`config.mk`:
```
export PLATFORM = asap7
export DESIGN_NAME = usb_txn_ctrl
export DESIGN_NICKNAME = d
export VERILOG_FILES = /design/src/rtl/usb_txn_ctrl.sv
export SDC_FILE = /design/constraint.sdc
export NUM_CORES = 1
export LEC_CHECK = 0
export BUFFER_PORTS_ARGS = -buffer_cell BUFx4_ASAP7_75t_R
export CAP_MARGIN = 20
export CORE_MARGIN = 1.5
export CORE_UTILIZATION = 40
export CORNER = BC
export DETAILED_ROUTE_END_ITERATION = 12
export PLACE_DENSITY = 0.72
export SYNTH_ARGS = -nofsm -noshare
export SYNTH_HDL_FRONTEND = slang
export SYNTH_SLANG_ARGS = --single-unit
```
`constraint.sdc`:
```
# times in ps, capacitances in fF
create_clock -name clk -period 280 [get_ports clk]
set_input_delay 70 -clock clk [delete_from_list [all_inputs] [get_ports clk]]
set_output_delay 70 -clock clk [all_outputs]
set_load 1 [all_outputs]
```
`src/rtl/usb_txn_ctrl.sv`:
```
// USB host transaction sequencer: token, data/handshake phases, bounded retries and response timeout.
// Optional USB_TXN_STATS_EN adds a saturating nak_count output.
module usb_txn_ctrl #(
  parameter int MAX_RETRY = 8,
  parameter int TIMEOUT   = 255
) (
  input  logic        clk,
  input  logic        rst,
  input  logic        start,
  input  logic        is_in,
  input  logic [6:0]  txn_addr,
  input  logic [3:0]  txn_endp,
  input  logic [63:0] wr_data,
  output logic        busy,
  output logic        done,
  output logic        success,
  output logic [63:0] rd_data,
  output logic [3:0]  pid,
  output logic [6:0]  addr,
  output logic [3:0]  endp,
  output logic [63:0] data,
  output logic        pkttype,
  output logic        pktready_bs,
  input  logic        gotpkt_bs,
  input  logic        sending_bs,
  output logic        writing,
  input  logic        in_pktready,
  input  logic [63:0] in_data,
  input  logic        in_ack,
  input  logic        in_nak,
  input  logic        in_error
`ifdef USB_TXN_STATS_EN
  ,
  output logic [15:0] nak_count
`endif
);

  localparam int RTY_W = $clog2(MAX_RETRY) + 1;
  localparam int TMO_W = $clog2(TIMEOUT) + 1;

  localparam logic [3:0] PID_OUT   = 4'b0001;
  localparam logic [3:0] PID_IN    = 4'b1001;
  localparam logic [3:0] PID_DATA0 = 4'b0011;
  localparam logic [3:0] PID_ACK   = 4'b0010;

  typedef enum logic [3:0] {
    IDLE, TOKEN, TOK_SEND, DATA, DAT_SEND, WAIT_HS, WAIT_DATA, ACK, ACK_SEND, FIN
  } state_t;

  state_t state_q, state_d;

  logic             is_in_q;
  logic [6:0]       addr_q;
  logic [3:0]       endp_q;
  logic [63:0]      wdata_q;
  logic [RTY_W-1:0] retry_q;
  logic [RTY_W-1:0] retry_inc;
  logic [TMO_W-1:0] tmo_q;
  logic             fail_att, pass, capture, tmo_hit, last_try, waiting;

  assign retry_inc = retry_q + 1'b1;
  assign last_try  = (retry_inc >= RTY_W'(MAX_RETRY));
  // Fires on the TIMEOUT-th cycle spent waiting, so each wait lasts exactly TIMEOUT cycles.
  assign tmo_hit   = (tmo_q == TMO_W'(TIMEOUT - 1));
  assign waiting   = (state_q == WAIT_HS) || (state_q == WAIT_DATA);

  always_ff @(posedge clk) begin
    if (rst) state_q <= IDLE;
    else     state_q <= state_d;
  end

  always_comb begin
    state_d  = state_q;
    fail_att = 1'b0;
    pass     = 1'b0;
    capture  = 1'b0;
    case (state_q)
      IDLE:      if (start) state_d = TOKEN;
      TOKEN:     if (gotpkt_bs) state_d = TOK_SEND;
      TOK_SEND:  if (!sending_bs) state_d = is_in_q ? WAIT_DATA : DATA;
      DATA:      if (gotpkt_bs) state_d = DAT_SEND;
      DAT_SEND:  if (!sending_bs) state_d = WAIT_HS;
      WAIT_HS: begin
        if (in_error || (in_ack && in_nak)) fail_att = 1'b1;
        else if (in_ack)                    pass     = 1'b1;
        else if (in_nak || tmo_hit)         fail_att = 1'b1;
      end
      WAIT_DATA: begin
        if (in_error) fail_att = 1'b1;
        else if (in_pktready) begin
          capture = 1'b1;
          state_d = ACK;
        end
        else if (in_nak || tmo_hit) fail_att = 1'b1;
      end
      ACK:       if (gotpkt_bs) state_d = ACK_SEND;
      ACK_SEND:  if (!sending_bs) pass = 1'b1;
      FIN:       state_d = IDLE;
      default:   state_d = IDLE;
    endcase
    if (pass)     state_d = FIN;
    if (fail_att) state_d = last_try ? FIN : TOKEN;
  end

  always_comb begin
    pid         = 4'h0;
    addr        = 7'h0;
    endp        = 4'h0;
    data        = 64'h0;
    pkttype     = 1'b0;
    pktready_bs = 1'b0;
    writing     = 1'b0;
    busy        = (state_q != IDLE);
    done        = (state_q == FIN);
    case (state_q)
      TOKEN, TOK_SEND: begin
        pid         = is_in_q ? PID_IN : PID_OUT;
        addr        = addr_q;
        endp        = endp_q;
        writing     = 1'b1;
        pktready_bs = (state_q == TOKEN);
      end
      DATA, DAT_SEND: begin
        pid         = PID_DATA0;
        data        = wdata_q;
        pkttype     = 1'b1;
        writing     = 1'b1;
        pktready_bs = (state_q == DATA);
      end
      ACK, ACK_SEND: begin
        pid         = PID_ACK;
        writing     = 1'b1;
        pktready_bs = (state_q == ACK);
      end
      default: ;
    endcase
  end

  always_ff @(posedge clk) begin
    if (rst) begin
      is_in_q <= 1'b0;
      addr_q  <= 7'h0;
      endp_q  <= 4'h0;
      wdata_q <= 64'h0;
      retry_q <= '0;
      tmo_q   <= '0;
      success <= 1'b0;
      rd_data <= 64'h0;
    end else begin
      if (state_q == IDLE && start) begin
        is_in_q <= is_in;
        addr_q  <= txn_addr;
        endp_q  <= txn_endp;
        wdata_q <= wr_data;
        retry_q <= '0;
        success <= 1'b0;
      end
      if (fail_att) retry_q <= retry_inc;
      if (pass)     success <= 1'b1;
      if (capture)  rd_data <= in_data;
      if (!waiting)                        tmo_q <= '0;
      else if (tmo_q != TMO_W'(TIMEOUT))   tmo_q <= tmo_q + 1'b1;
    end
  end

`ifdef USB_TXN_STATS_EN
  always_ff @(posedge clk) begin
    if (rst)                                           nak_count <= 16'h0;
    else if (waiting && in_nak && nak_count != 16'hFFFF) nak_count <= nak_count + 16'h1;
  end
`endif

endmodule
```
Word level (Yosys, flattened, before mapping)
Index checks and enable logic that the tools add are counted.
{ "word_totals": {"regBits": 158, "inputBits": 149, "output_inout_bits": 149, "elab_cells": 87} }
{ "op_classes": {"n_addsub": 2, "order_cmp": 1, "eq_ne": 20, "n_mux": 38, "n_bitwise": 1, "n_reduce_logical": 16} }
{ "op_table": {"columns": ["cell", "count"], "rows": [
  ["$mux W64", 1],
  ["$mux W4", 15],
  ["$ne A4 B4 Y1 const B", 8],
  ["$pmux W4 S8", 1],
  ["$eq A4 B3 Y1 const B", 4],
  ["$mux W1", 15],
  ["$pmux W4 S3", 1],
  ["$reduce_or A2 Y1", 5],
  ["$add A9 B1 Y9 const B", 1],
  ["$eq A9 B8 Y1 const B", 1],
  ["$ne A9 B8 Y1 const B", 1],
  ["$reduce_and A9 Y1", 1],
  ["$eq A4 B2 Y1 const B", 2],
  ["$eq A4 B4 Y1 const B", 2],
  ["$mux W7", 1],
  ["$reduce_or A6 Y1", 1],
  ["$add A4 B1 Y4 const B", 1],
  ["$eq A4 B1 Y1 const B", 1],
  ["$ge A4 B4 Y1 const B", 1],
  ["$logic_not A4 Y1", 1],
  ["$pmux W1 S2", 2],
  ["$reduce_bool A2 Y1", 2],
  ["$reduce_bool A4 Y1", 1],
  ["$logic_or A1 B1 Y1", 3],
  ["5 further kinds", 6]
]} }

Depth between registers and ports, before layout
Gate-level depths: netlist of run 1.
{ "depth": {"depth_word": 8, "depth_mapped": 8, "ltp_nobuf": 6} }

Least setup slack after synthesis of run 1
OpenSTA, ideal clock, no wires.
{ "synth_path": {"kind": "register -> output", "start": "register state_q[1]", "end": "output port pid[0]", "t_arrival_ps": 175.6, "required_time_ps": 210.0, "slack_ps": 34.4, "stages_incl_launch_ff": 7, "path_buffers": 3, "cell_sequence": "DFFHQNx1 BUFx2 AND3x1 OAI21x1 BUFx2 BUFx2 NAND2x1"} }
{ "synth_between": {"elab_chain_len": 3, "word_cells_on_any_way": 10, "cone_classes": "eq/ne: 6; mux: 1; reduce/logical: 3"} }
{ "synth_rtl": {"columns": ["item", "line_no", "text"], "rows": [
  ["start, declared", "50", "state_t state_q, state_d;"],
  ["start signal, assigned", "69", "else state_q <= state_d;"],
  ["$eq A4 B3 Y1, or another cell as far along", "115", "case (state_q)"],
  ["$reduce_or A2 Y1", "115", null],
  ["$pmux W4 S3 *", "115", null],
  ["end, declared", "18", "output logic [3:0] pid,"]
]} }
Mark *: on every way between the ends. The rest lies on a longest branch, timed or not.

Worst setup path in the final report of run 1
{ "layout_path": {"start": "register state_q[2]", "end": "output port data[26]"} }
{ "layout_between": {"elab_chain_len": 3, "word_cells_on_any_way": 4, "cone_classes": "eq/ne: 2; mux: 1; reduce/logical: 1"} }
{ "layout_rtl": {"columns": ["item", "line_no", "text"], "rows": [
  ["$eq A4 B2 Y1 or $eq A4 B3 Y1 (tied branches)", "115", null],
  ["$reduce_or A2 Y1 *", "115", null],
  ["$mux W64 *", "115", null],
  ["end, declared", "21", "output logic [63:0] data,"]
]} }
Marks and branches as above.

==> results.md, run 1 <==
* Status: finished with violations
* Failing checks: setup timing
* Dpl hpwl at 2020 um
* Simple-gate share of the synthesized area at 24.4%
* First drt pass iteration count at 3
* Total grt overflow at 0
* Library cells used by synthesis at 34
* Fin crit share at 107%
* CTS root buffer: BUFx4
* Total power at 3.18 mW
* Via Count at 7905
* Primary FF master, synth: DFFHQNx1
* Setup Viol. Count Final at 80
* VDD IR max at 0.00783 V
* Fmax at 3.34 GHz
* CP Capture Type: output pin
* Clk sink count at 158
* Max-Cap Viols at 0
* Worst min path class: in -> reg
* Antenna fix cells at 0
* Tmin final at 300 ps
* Crit Path Category: reg -> out
* Max incr delay on CP at 45 ps
* Die X at 18.9 um
* Vias in the first global route at 7403
* Final Hold Viols at 0
* Row count at 58
* GPL Wtd Cong at 0.535
* Asr flop ratio synth at 0%
* Post-route setup TNS at -1141 ps
* IO Pins at 298
* Fin util at 58.2%
* Area grow syn2layout at 43.2%
* Routed len/inst at 2.28 um
* Synthesis-stage register bit count at 158
* Num CTS Buffers at 17
* Largest family of logic cells by synthesized area: simple AND/OR/NAND/NOR gates
* Compound-Gate Fraction of Synth Area at 20.1%
* Antenna Nets Post-Route at 0
* Net count after synthesis at 911
* CP arrival at 230 ps
* Port Buffer Count at 296
* Drt drc at 0
* Total global-route track usage at 8.86%
* Crit path cell chain: BUFx6f > AND3x1 > OAI21x1 > BUFx6f > BUFx12f > NOR2x1 > BUFx4
* Core area at 249 sq um
* Reg clk slew, reported paths at 15 ps
* CP most frequent cell: BUFx6f
* Pin count of the biggest net entering global routing at 57
* Post-CTS Hold Buffers at 0
* Rel. slew slack at 66.5%
* H-tree depth at 4
* Longest Clk Path Bufs at 2
* Share of cells above drive strength 1 at 54.1%
* Slowest cell on crit path: DFFHQNx1
* Routed M2 length at 943 um
* Nets at 1208
* Area contributors post-synth: DFFHQNx1, OA211x2, NAND2x1
* Synth top area share at 45.6%
* Synth Instances at 762
* Commonest cells post-synth: DFFHQNx1, NAND2x1, OA211x2, NOR2x1, INVx1
* Wire length on M3 at 1180 um
* M4 wire length at 245 um
* Pwr dens at 22000 nW/um^2
* Ys Warns at 1
* Final Cell Area at 145 sq um
* Element type at the critical path start: flop
* DRT Wirelength at 2710 um
* Setup WS pre-CTS at 34.2 ps
* Most common cell in the netlist: DFFHQNx1
* Clock Skew at 4.62 ps
* Adder-cell share of the synthesized area at 0.130%
* Die Span Y at 18.9 um
* First-pass GRT wire length at 4050 um
* TritonCTS clock tree: done
* RSZ-0062 raised after global routing: yes
* Dpl cell area at 133 sq um
* Clock Latency Late Sink at 63 ps
* Syn avg cell area at 0.133 sq um
* Final worst slack at -19.6 ps
* Starting Density at 40.7%
* XOR/XNOR share of the synthesized area at 1.27%
* Register area share after synthesis at 45.6%
* Die area at 357 sq um
* Yosys top cell by area: DFFHQNx1
* Static Leakage at 103 nW
* Max Fanout on Critical Path at 7
* Slew Limit Fails at 0
* First DRT Iteration DRCs at 274
* Worst-margin pin slew at 107 ps
* Synthesized cell area at 101 sq um
* Vias per cell at 6.65
* CP required at 210 ps
cells by family (layout without fill, tap and decap cells):
logic type,Yosys count,count (layout)
other,1,1
flip-flops,158,158
adder cells (fa/ha/maj),1,1
AO/OA/AOI/OAI,175,175
XOR/XNOR,8,8
AND/OR/NAND/NOR,274,274
buffers and inverters,145,455
placed cells by master (no fill, tap or decap), drive strengths merged, types with 4 or more instances in the layout:
cell    instances
OA21            7
OR3             9
OR4             6
DFFHQN        158
XOR2            8
AOI21           5
OA211         146
BUF           361
AO21            6
NOR2           83
AND3            9
OAI21           5
INV            92
NAND2         148
AND4            4
AND2            9
layout make-up:
type / count / area (sq um)
Fill cell: 1251 / 104
Multi-Input combinational cell: 458 / 47.9
Sequential cell: 158 / 46.1
Timing Repair Buffer: 340 / 37.3
Clock buffer: 21 / 4.55
Inverter: 83 / 3.69
Tap cell: 116 / 3.38
Clock inverter: 11 / 1.71
Tie cell: 1 / 0.0437
final timing paths:
| check | cells after the start | start | to | slack (ps) |
|---|---|---|---|---|
| max | 7 | state_q[2] | data[26] | -20 |
| min | 2 | rst | retry_q[3] | 22 |
| min reg2reg | 2 | retry_q[3] | retry_q[3] | 47 |
| max reg2reg | 9 | state_q[2] | rd_data[21] | 0.3 |
layer usage:
metal / part of all wire, % / global-route usage [%] / vias up
M7: 0 / 0 / -
M1: - / - / 3122
M2: 35 / 17.8 / 4004
M5: 13 / 7.35 / 0
M6: 0 / 0 / 0
M3: 43 / 15.5 / 508
M4: 9.0 / 3.62 / 271
critical path, delay by kind of cell, from the launching register on:
family                 cells  cell delay, ps
buffers and inverters      4              75
DFF                        1              45
and+or+nand+nor            2              27
AOI/OAI and AO/OA          1              12
power by group:
part	switching, mW	internal (mW)	total, mW
registers	0.163	1.15	1.31
logic	0.438	0.536	0.974
clock network	0.397	0.497	0.894
total	0.998	2.18	3.18
per-stage QoR:
step | hold slack [ps] | instances
final | 22.2 | 1188
after global routing | 18.0 | 1188
after CTS | 19.8 | 1181
after detailed placement | 46.4 | 1136
after global placement | 46.2 | 1136
after floorplan | 45.0 | 762
sequential cells by signal, indices dropped and copies added (netlist names):
| register | count |
|---|---|
| retry_q | 4 |
| tmo_q | 9 |
| rd_data | 64 |
| state_q | 4 |
| addr_q | 7 |
| success | 1 |
| endp_q | 4 |
| is_in_q | 1 |
| wdata_q | 64 |
timing repair:
action,4_1_cts,5_1_grt
hold endpoints to repair,0,0
setup buffers,10,6
gates cloned,3,1
gates resized for setup,66,54
pin swaps,2,7
setup endpoints to repair,79,99
(Power assumes the default switching activity.)
==> run 2: changes to the inputs <==
- BUFFER_PORTS_ARGS: -buffer_cell BUFx4_ASAP7_75t_R -> -buffer_cell BUFx2_ASAP7_75t_R
==> run 2 against run 1 <==
  * The run still ends with setup timing unresolved
  * Routed wire length down 2.3%
  * Final cell count down 0.51%
  * Fmax up 1.0%
  * Total power down 2.3%
  * Sequential power about the same
  * Critical path type unchanged
  * Critical endpoint is now data[18]
  * Largest cell class unchanged
  * Largest power group unchanged
==> results.md, run 2 (synthesized netlist as in run 1, its figures left out) <==
* Status: finished with violations
* Failing checks: setup timing
* TritonCTS clock tree: done
* Reg-to-Reg End: rd_data[24]
* First-pass GRT wire length at 3990 um
* CP Capture Type: output pin
* Fin crit share at 106%
* Share of cells above drive strength 1 at 52.6%
* Fin util at 53.9%
* Slew Limit Fails at 0
* RSZ-0062 raised after global routing: yes
* Setup Viol. Count Final at 78
* Hold slack at 22.7 ps
* Worst Hold Path Cells at 2
* Buf+Inv Stages, Crit Path at 4
* Longest Clk Path Bufs at 2
* Clock Skew at 4.95 ps
* Core area at 249 sq um
* Wire length on M3 at 1140 um
* Die area at 357 sq um
* Crit path cell chain: BUFx3 > AND3x1 > OAI21x1 > BUFx6f > BUFx6f > NOR2x1 > BUFx2
* Starting Density at 40.7%
* Max incr delay on CP at 46 ps
* Final worst slack at -16.5 ps
* Routed M2 length at 936 um
* Final non-filler cell total at 1182
* M4 wire length at 249 um
* Nets at 1203
* Tmin final at 297 ps
* VDD IR max at 0.00686 V
* Worst min path class: in -> reg
* Worst-margin pin slew at 110 ps
* Worst r2r path cells at 7
* Placed Instances at 1137
* CP arrival at 227 ps
* DRT Wirelength at 2650 um
* Pwr dens at 23200 nW/um^2
* Reg-to-Reg Start: state_q[3]
* Fmax at 3.37 GHz
* Cell family with most CP delay: buffers and inverters
* Largest regs: rd_data (64), wdata_q (64), tmo_q (9)
* Total grt overflow at 0
* Max Fanout on Critical Path at 9
* Die X at 18.9 um
* Via Count at 7840
* Clock Latency Late Sink at 63 ps
* CP required at 210 ps
* Total global-route track usage at 8.66%
* R2r setup slk at 38 ps
* Die Span Y at 18.9 um
* Reg clk slew, reported paths at 14 ps
* Hold endpoint: retry_q[0]
* Routed len/inst at 2.24 um
* Area grow syn2layout at 32.6%
* Vias in the first global route at 7256
* Crit Path Category: reg -> out
* Vias per cell at 6.63
* Row count at 58
* Num CTS Buffers at 17
* Hold path startpoint: rst
* Max-Cap Viols at 0
* Antenna Nets Post-Route at 0
* Slowest cell on crit path: DFFHQNx2
* Antenna fix cells at 0
* First drt pass iteration count at 4
* IO Pins at 298
* Final Hold Viols at 0
* Leading cell types in the layout, fill and taps excluded: BUFx2, DFFHQNx1, OA211x2, NAND2x1, INVx1
* First DRT Iteration DRCs at 155
* Commonest non-fill, non-tap cell in the layout: BUFx2
* GPL Wtd Cong at 0.533
* CTS root buffer: BUFx4
* H-tree depth at 4
* Clk sink count at 158
* Pin count of the biggest net entering global routing at 82
* Rel. slew slack at 65.6%
* Dpl hpwl at 2000 um
* CP most frequent cell: BUFx6f
* Post-route setup TNS at -988 ps
* Drt drc at 0
* Element type at the critical path start: flop
* Port Buffer Count at 296
* Static Leakage at 88.7 nW
-- run 2: cell count changes in the layout (fill, tap and decap cells not counted), moves of 2 or more --
cell	change
BUFx4f	-12
BUFx6f	-29
NOR2x1	+13
BUFx2	+255
BUFx3	+40
NOR2x2	-13
INVx5	-2
BUFx10	-2
CKINVDCx5p33	+2
BUFx4	-257
-- run 2: power by group --
part           leakage, nW  switching, mW  internal (mW)
registers             25.9          0.160           1.15
logic                 57.3          0.434          0.469
clock network         5.49          0.377          0.516
total                 88.7          0.970           2.14
-- run 2: final cells by class --
class                      instances  area [sq um]
clock buffer                      22          4.83
clock inverter                     9          1.63
fill                            1323           115
inverter                          83          3.69
multi-input combinational        458          47.2
sequential                       158          46.1
tap                              116          3.38
tie                                1        0.0437
timing repair buffer             335          27.1
-- run 2: per-stage QoR --
stage	worst slack, ps	instance area [sq um]	power, mW
2_1_floorplan	34.4	101	1.95
3_3_place_gp	36.9	124	2.12
3_5_place_dp	33.9	124	2.13
4_1_cts	-18.6	132	3.05
5_1_grt	-24.7	134	3.19
6_report	-16.5	134	3.11
-- run 2: worst max path at each step --
stage,depth (start not counted),startpoint,slack [ps],end
2_1_floorplan,6,state_q[1],34,pid[0]
3_3_place_gp,6,state_q[0],37,pid[0]
3_5_place_dp,6,state_q[0],34,pid[0]
4_1_cts,7,state_q[0],-19,data[30]
5_1_grt,7,state_q[0],-25,data[18]
6_report,7,state_q[0],-17,data[18]
-- run 2: timing repair --
action                     in CTS  in global routing
setup buffers                   3                  5
setup endpoints to repair      76                 79
pin swaps                       2                  2
hold buffers                    0                  0
gates cloned                    4                  2
gates resized for setup        57                 28
-- run 2: metal layers --
metal  vias to the layer above  GRT usage [%]
M1                        3110              -
M2                        3966           17.5
M3                         503           15.2
M4                         259           3.83
M5                           2           6.69
M6                           0              0
M7                           -              0
-- run 2: worst register-to-register path, stage delays in order (launching register included) --
cell      delay [ps]
DFFHQNx2          53
BUFx3             20
INVx2             10
OR4x1             30
OR3x4             39
BUFx6f            25
NAND2x1           38
OA211x2           21
==> run 3: changes to the inputs <==
- ABC_AREA: default -> 1
- PLACE_DENSITY: 0.72 -> 0.71
==> run 3 against run 2 <==
  * Clock power increased by 2.5%
  * Register-to-register slack improved by 12 ps
  * Critical endpoint is now writing
  * Final area increased by 3.8%
  * Synthesized area increased by 2.8%
  * Total power increased by 0.24%
  * Clock skew increased by 1.2 ps
  * Hold slack got worse by 3.6 ps
  * Routed wire length decreased by 1.8%
  * First-iteration DRC count increased by 57%
  * Count of clock-buffer cells in the layout decreased by 2
  * Largest cell class unchanged
  * Final cell count increased by 4.7%
  * The run still ends with setup timing unresolved
==> results.md, run 3 <==
* Status: finished with violations
* Failing checks: setup timing
* Filler Cells Inserted at 1323
* TritonCTS clock tree: done
* Critical Path Sink: writing
* Port Buffer Count at 296
* Vias per cell at 6.40
* First-pass GRT wire length at 3880 um
* CP Launch Point: state_q[1]
* Area grow syn2layout at 33.9%
* Commonest non-fill, non-tap cell in the layout: BUFx2
* Synth top area share at 44.4%
* First drt pass iteration count at 3
* Asr flop ratio synth at 0%
* GPL Wtd Cong at 0.545
* IO Pins at 298
* Placed Instances at 1188
* CTS root buffer: BUFx4
* Worst min path class: in -> reg
* Clock Latency Late Sink at 65 ps
* CP required at 210 ps
* Fin crit share at 109%
* Die X at 19.1 um
* Setup Viol. Count Final at 79
* Crit Path Category: reg -> out
* First DRT Iteration DRCs at 244
* Synthesis-stage register bit count at 158
* Die Span Y at 19.1 um
* Fin util at 54.3%
* Pwr dens at 22400 nW/um^2
* Library cells used by synthesis at 29
* Drt drc at 0
* DRT Wirelength at 2600 um
* Most common cell in the netlist: DFFHQNx1
* RSZ-0062 raised after global routing: yes
* Final non-filler cell total at 1238
* Pin count of the biggest net entering global routing at 43
* Longest Clk Path Bufs at 2
* Hold slack at 19.1 ps
* Row count at 59
* Max-Cap Viols at 0
* Final worst slack at -25.1 ps
* Register area share after synthesis at 44.4%
* Post-CTS Hold Buffers at 0
* CP Capture Type: output pin
* Synth Instances at 807
* Slew Limit Fails at 0
* H-tree depth at 4
* Dpl hpwl at 1970 um
* Clk sink count at 158
* Worst r2r path cells at 7
* Reg clk slew, reported paths at 16 ps
* Reg-to-Reg Start: state_q[0]
* Max Fanout on Critical Path at 7
* Routed len/inst at 2.10 um
* Total global-route track usage at 8.23%
* Ys Warns at 1
* R2r setup slk at 51 ps
* Commonest cells post-synth: DFFHQNx1, NAND2x1, OA211x2, INVx1, NOR2x1
* Reg-to-Reg End: rd_data[54]
* Antenna fix cells at 0
* VDD IR max at 0.00722 V
* Tmin final at 305 ps
* Clock Skew at 6.19 ps
* Rel. slew slack at 76.5%
* CP arrival at 235 ps
* Worst-margin pin slew at 75.2 ps
* Syn avg cell area at 0.129 sq um
* Antenna Nets Post-Route at 0
* Yosys top cell by area: DFFHQNx1
* Share of cells above drive strength 1 at 53.2%
* Primary FF master, synth: DFFHQNx1
* Final Hold Viols at 0
* Area contributors post-synth: DFFHQNx1, OA211x2, NAND2x1
* Routed M2 length at 1040 um
* Hold path startpoint: txn_addr[2]
* Fmax at 3.28 GHz
* Largest regs: rd_data (64), wdata_q (64), tmo_q (9)
* Synthesized cell area at 104 sq um
* Wire length on M3 at 1070 um
* Num CTS Buffers at 17
* Vias in the first global route at 7334
* Starting Density at 40.5%
* Post-route setup TNS at -1508 ps
* Element type at the critical path start: flop
* Core area at 256 sq um
* Leading cell types in the layout, fill and taps excluded: BUFx2, DFFHQNx1, NAND2x1, OA211x2, INVx1
* Total grt overflow at 0
* Nets at 1256
* Net count after synthesis at 956
* Via Count at 7925
* M4 wire length at 246 um
* Die area at 365 sq um
* Static Leakage at 92.9 nW
==> run 3: cell types whose count changed after synthesis, sizes merged, moves of 5 or more <==
cell,change
BUF,-5
NOR2,+9
OA21,+28
OR3,-7
OA211,-17
AND2,+14
INV,+28
==> run 3: worst min-delay path by stage <==
stage	endpoint	slack, ps	cells past startpoint
after floorplan	tmo_q[7]	46	2
final	addr_q[2]	19	2
after global placement	tmo_q[6]	48	2
after detailed placement	tmo_q[6]	48	2
after global routing	endp_q[0]	15	2
after CTS	endp_q[0]	18	2
==> run 3: cell type report <==
| type | count | area (sq um) | area share (%) |
|---|---|---|---|
| repair buffers | 337 | 27.4 | 19.7 |
| flip-flops and latches | 158 | 46.1 | 33.2 |
| inverters | 111 | 5.09 | 3.66 |
| clock buffers | 20 | 4.48 | 3.22 |
| clock inverters | 12 | 3.11 | 2.23 |
| multi-input cells | 481 | 49.4 | 35.5 |
| tie cells | 1 | 0.0437 | 0.0314 |
| well taps | 118 | 3.44 | 2.47 |
==> run 3: power breakdown <==
part	internal (mW)	switching (mW)	total, mW
logic	0.503	0.487	0.990
clock network	0.500	0.414	0.914
registers	1.09	0.114	1.21
==> run 3: metal layers <==
layer  track usage [%]  share of wire (%)  vias up
M7                   0                  0        -
M6                   0                  0        0
M5                4.57                9.4        0
M4                3.42                9.5      214
M3                14.1                 41      478
M2                18.8                 40     4022
M1                   -                  -     3211
==> run 3: cells by family after synthesis <==
group / count (synthesis) / share of synthesized area (%)
AO/OA/AOI/OAI: 189 / 20.8
other: 1 / 0.0421
AND/OR/NAND/NOR: 287 / 25.1
XOR/XNOR: 4 / 0.618
flip-flops: 158 / 44.4
buffers and inverters: 168 / 9.06
==> run 3: timing repair <==
item                                    4_1_cts  5_1_grt
setup buffers                                 7        5
pin swaps                                     5        4
cloned                                        1        5
endpoints found under the setup margin       80       80
gates resized for setup                      36       38
==> run 3: worst max-delay path, cell delays in order, from the launching register on <==
cell      delay, ps
DFFHQNx2         49
BUFx3            18
NOR2x2           10
NAND2x2          10
INVx2             7
AO21x1           19
BUFx3            19
OR4x1            26
BUFx3            14
==> run 3: through the flow <==
stage | setup slack [ps] | area (sq um) | total power [mW]
after floorplan | 34.7 | 104 | 1.92
after detailed placement | 14.7 | 127 | 2.09
after CTS | -26.8 | 137 | 3.06
after global routing | -33.6 | 139 | 3.20
final | -25.1 | 139 | 3.11
after global placement | 16.7 | 127 | 2.09
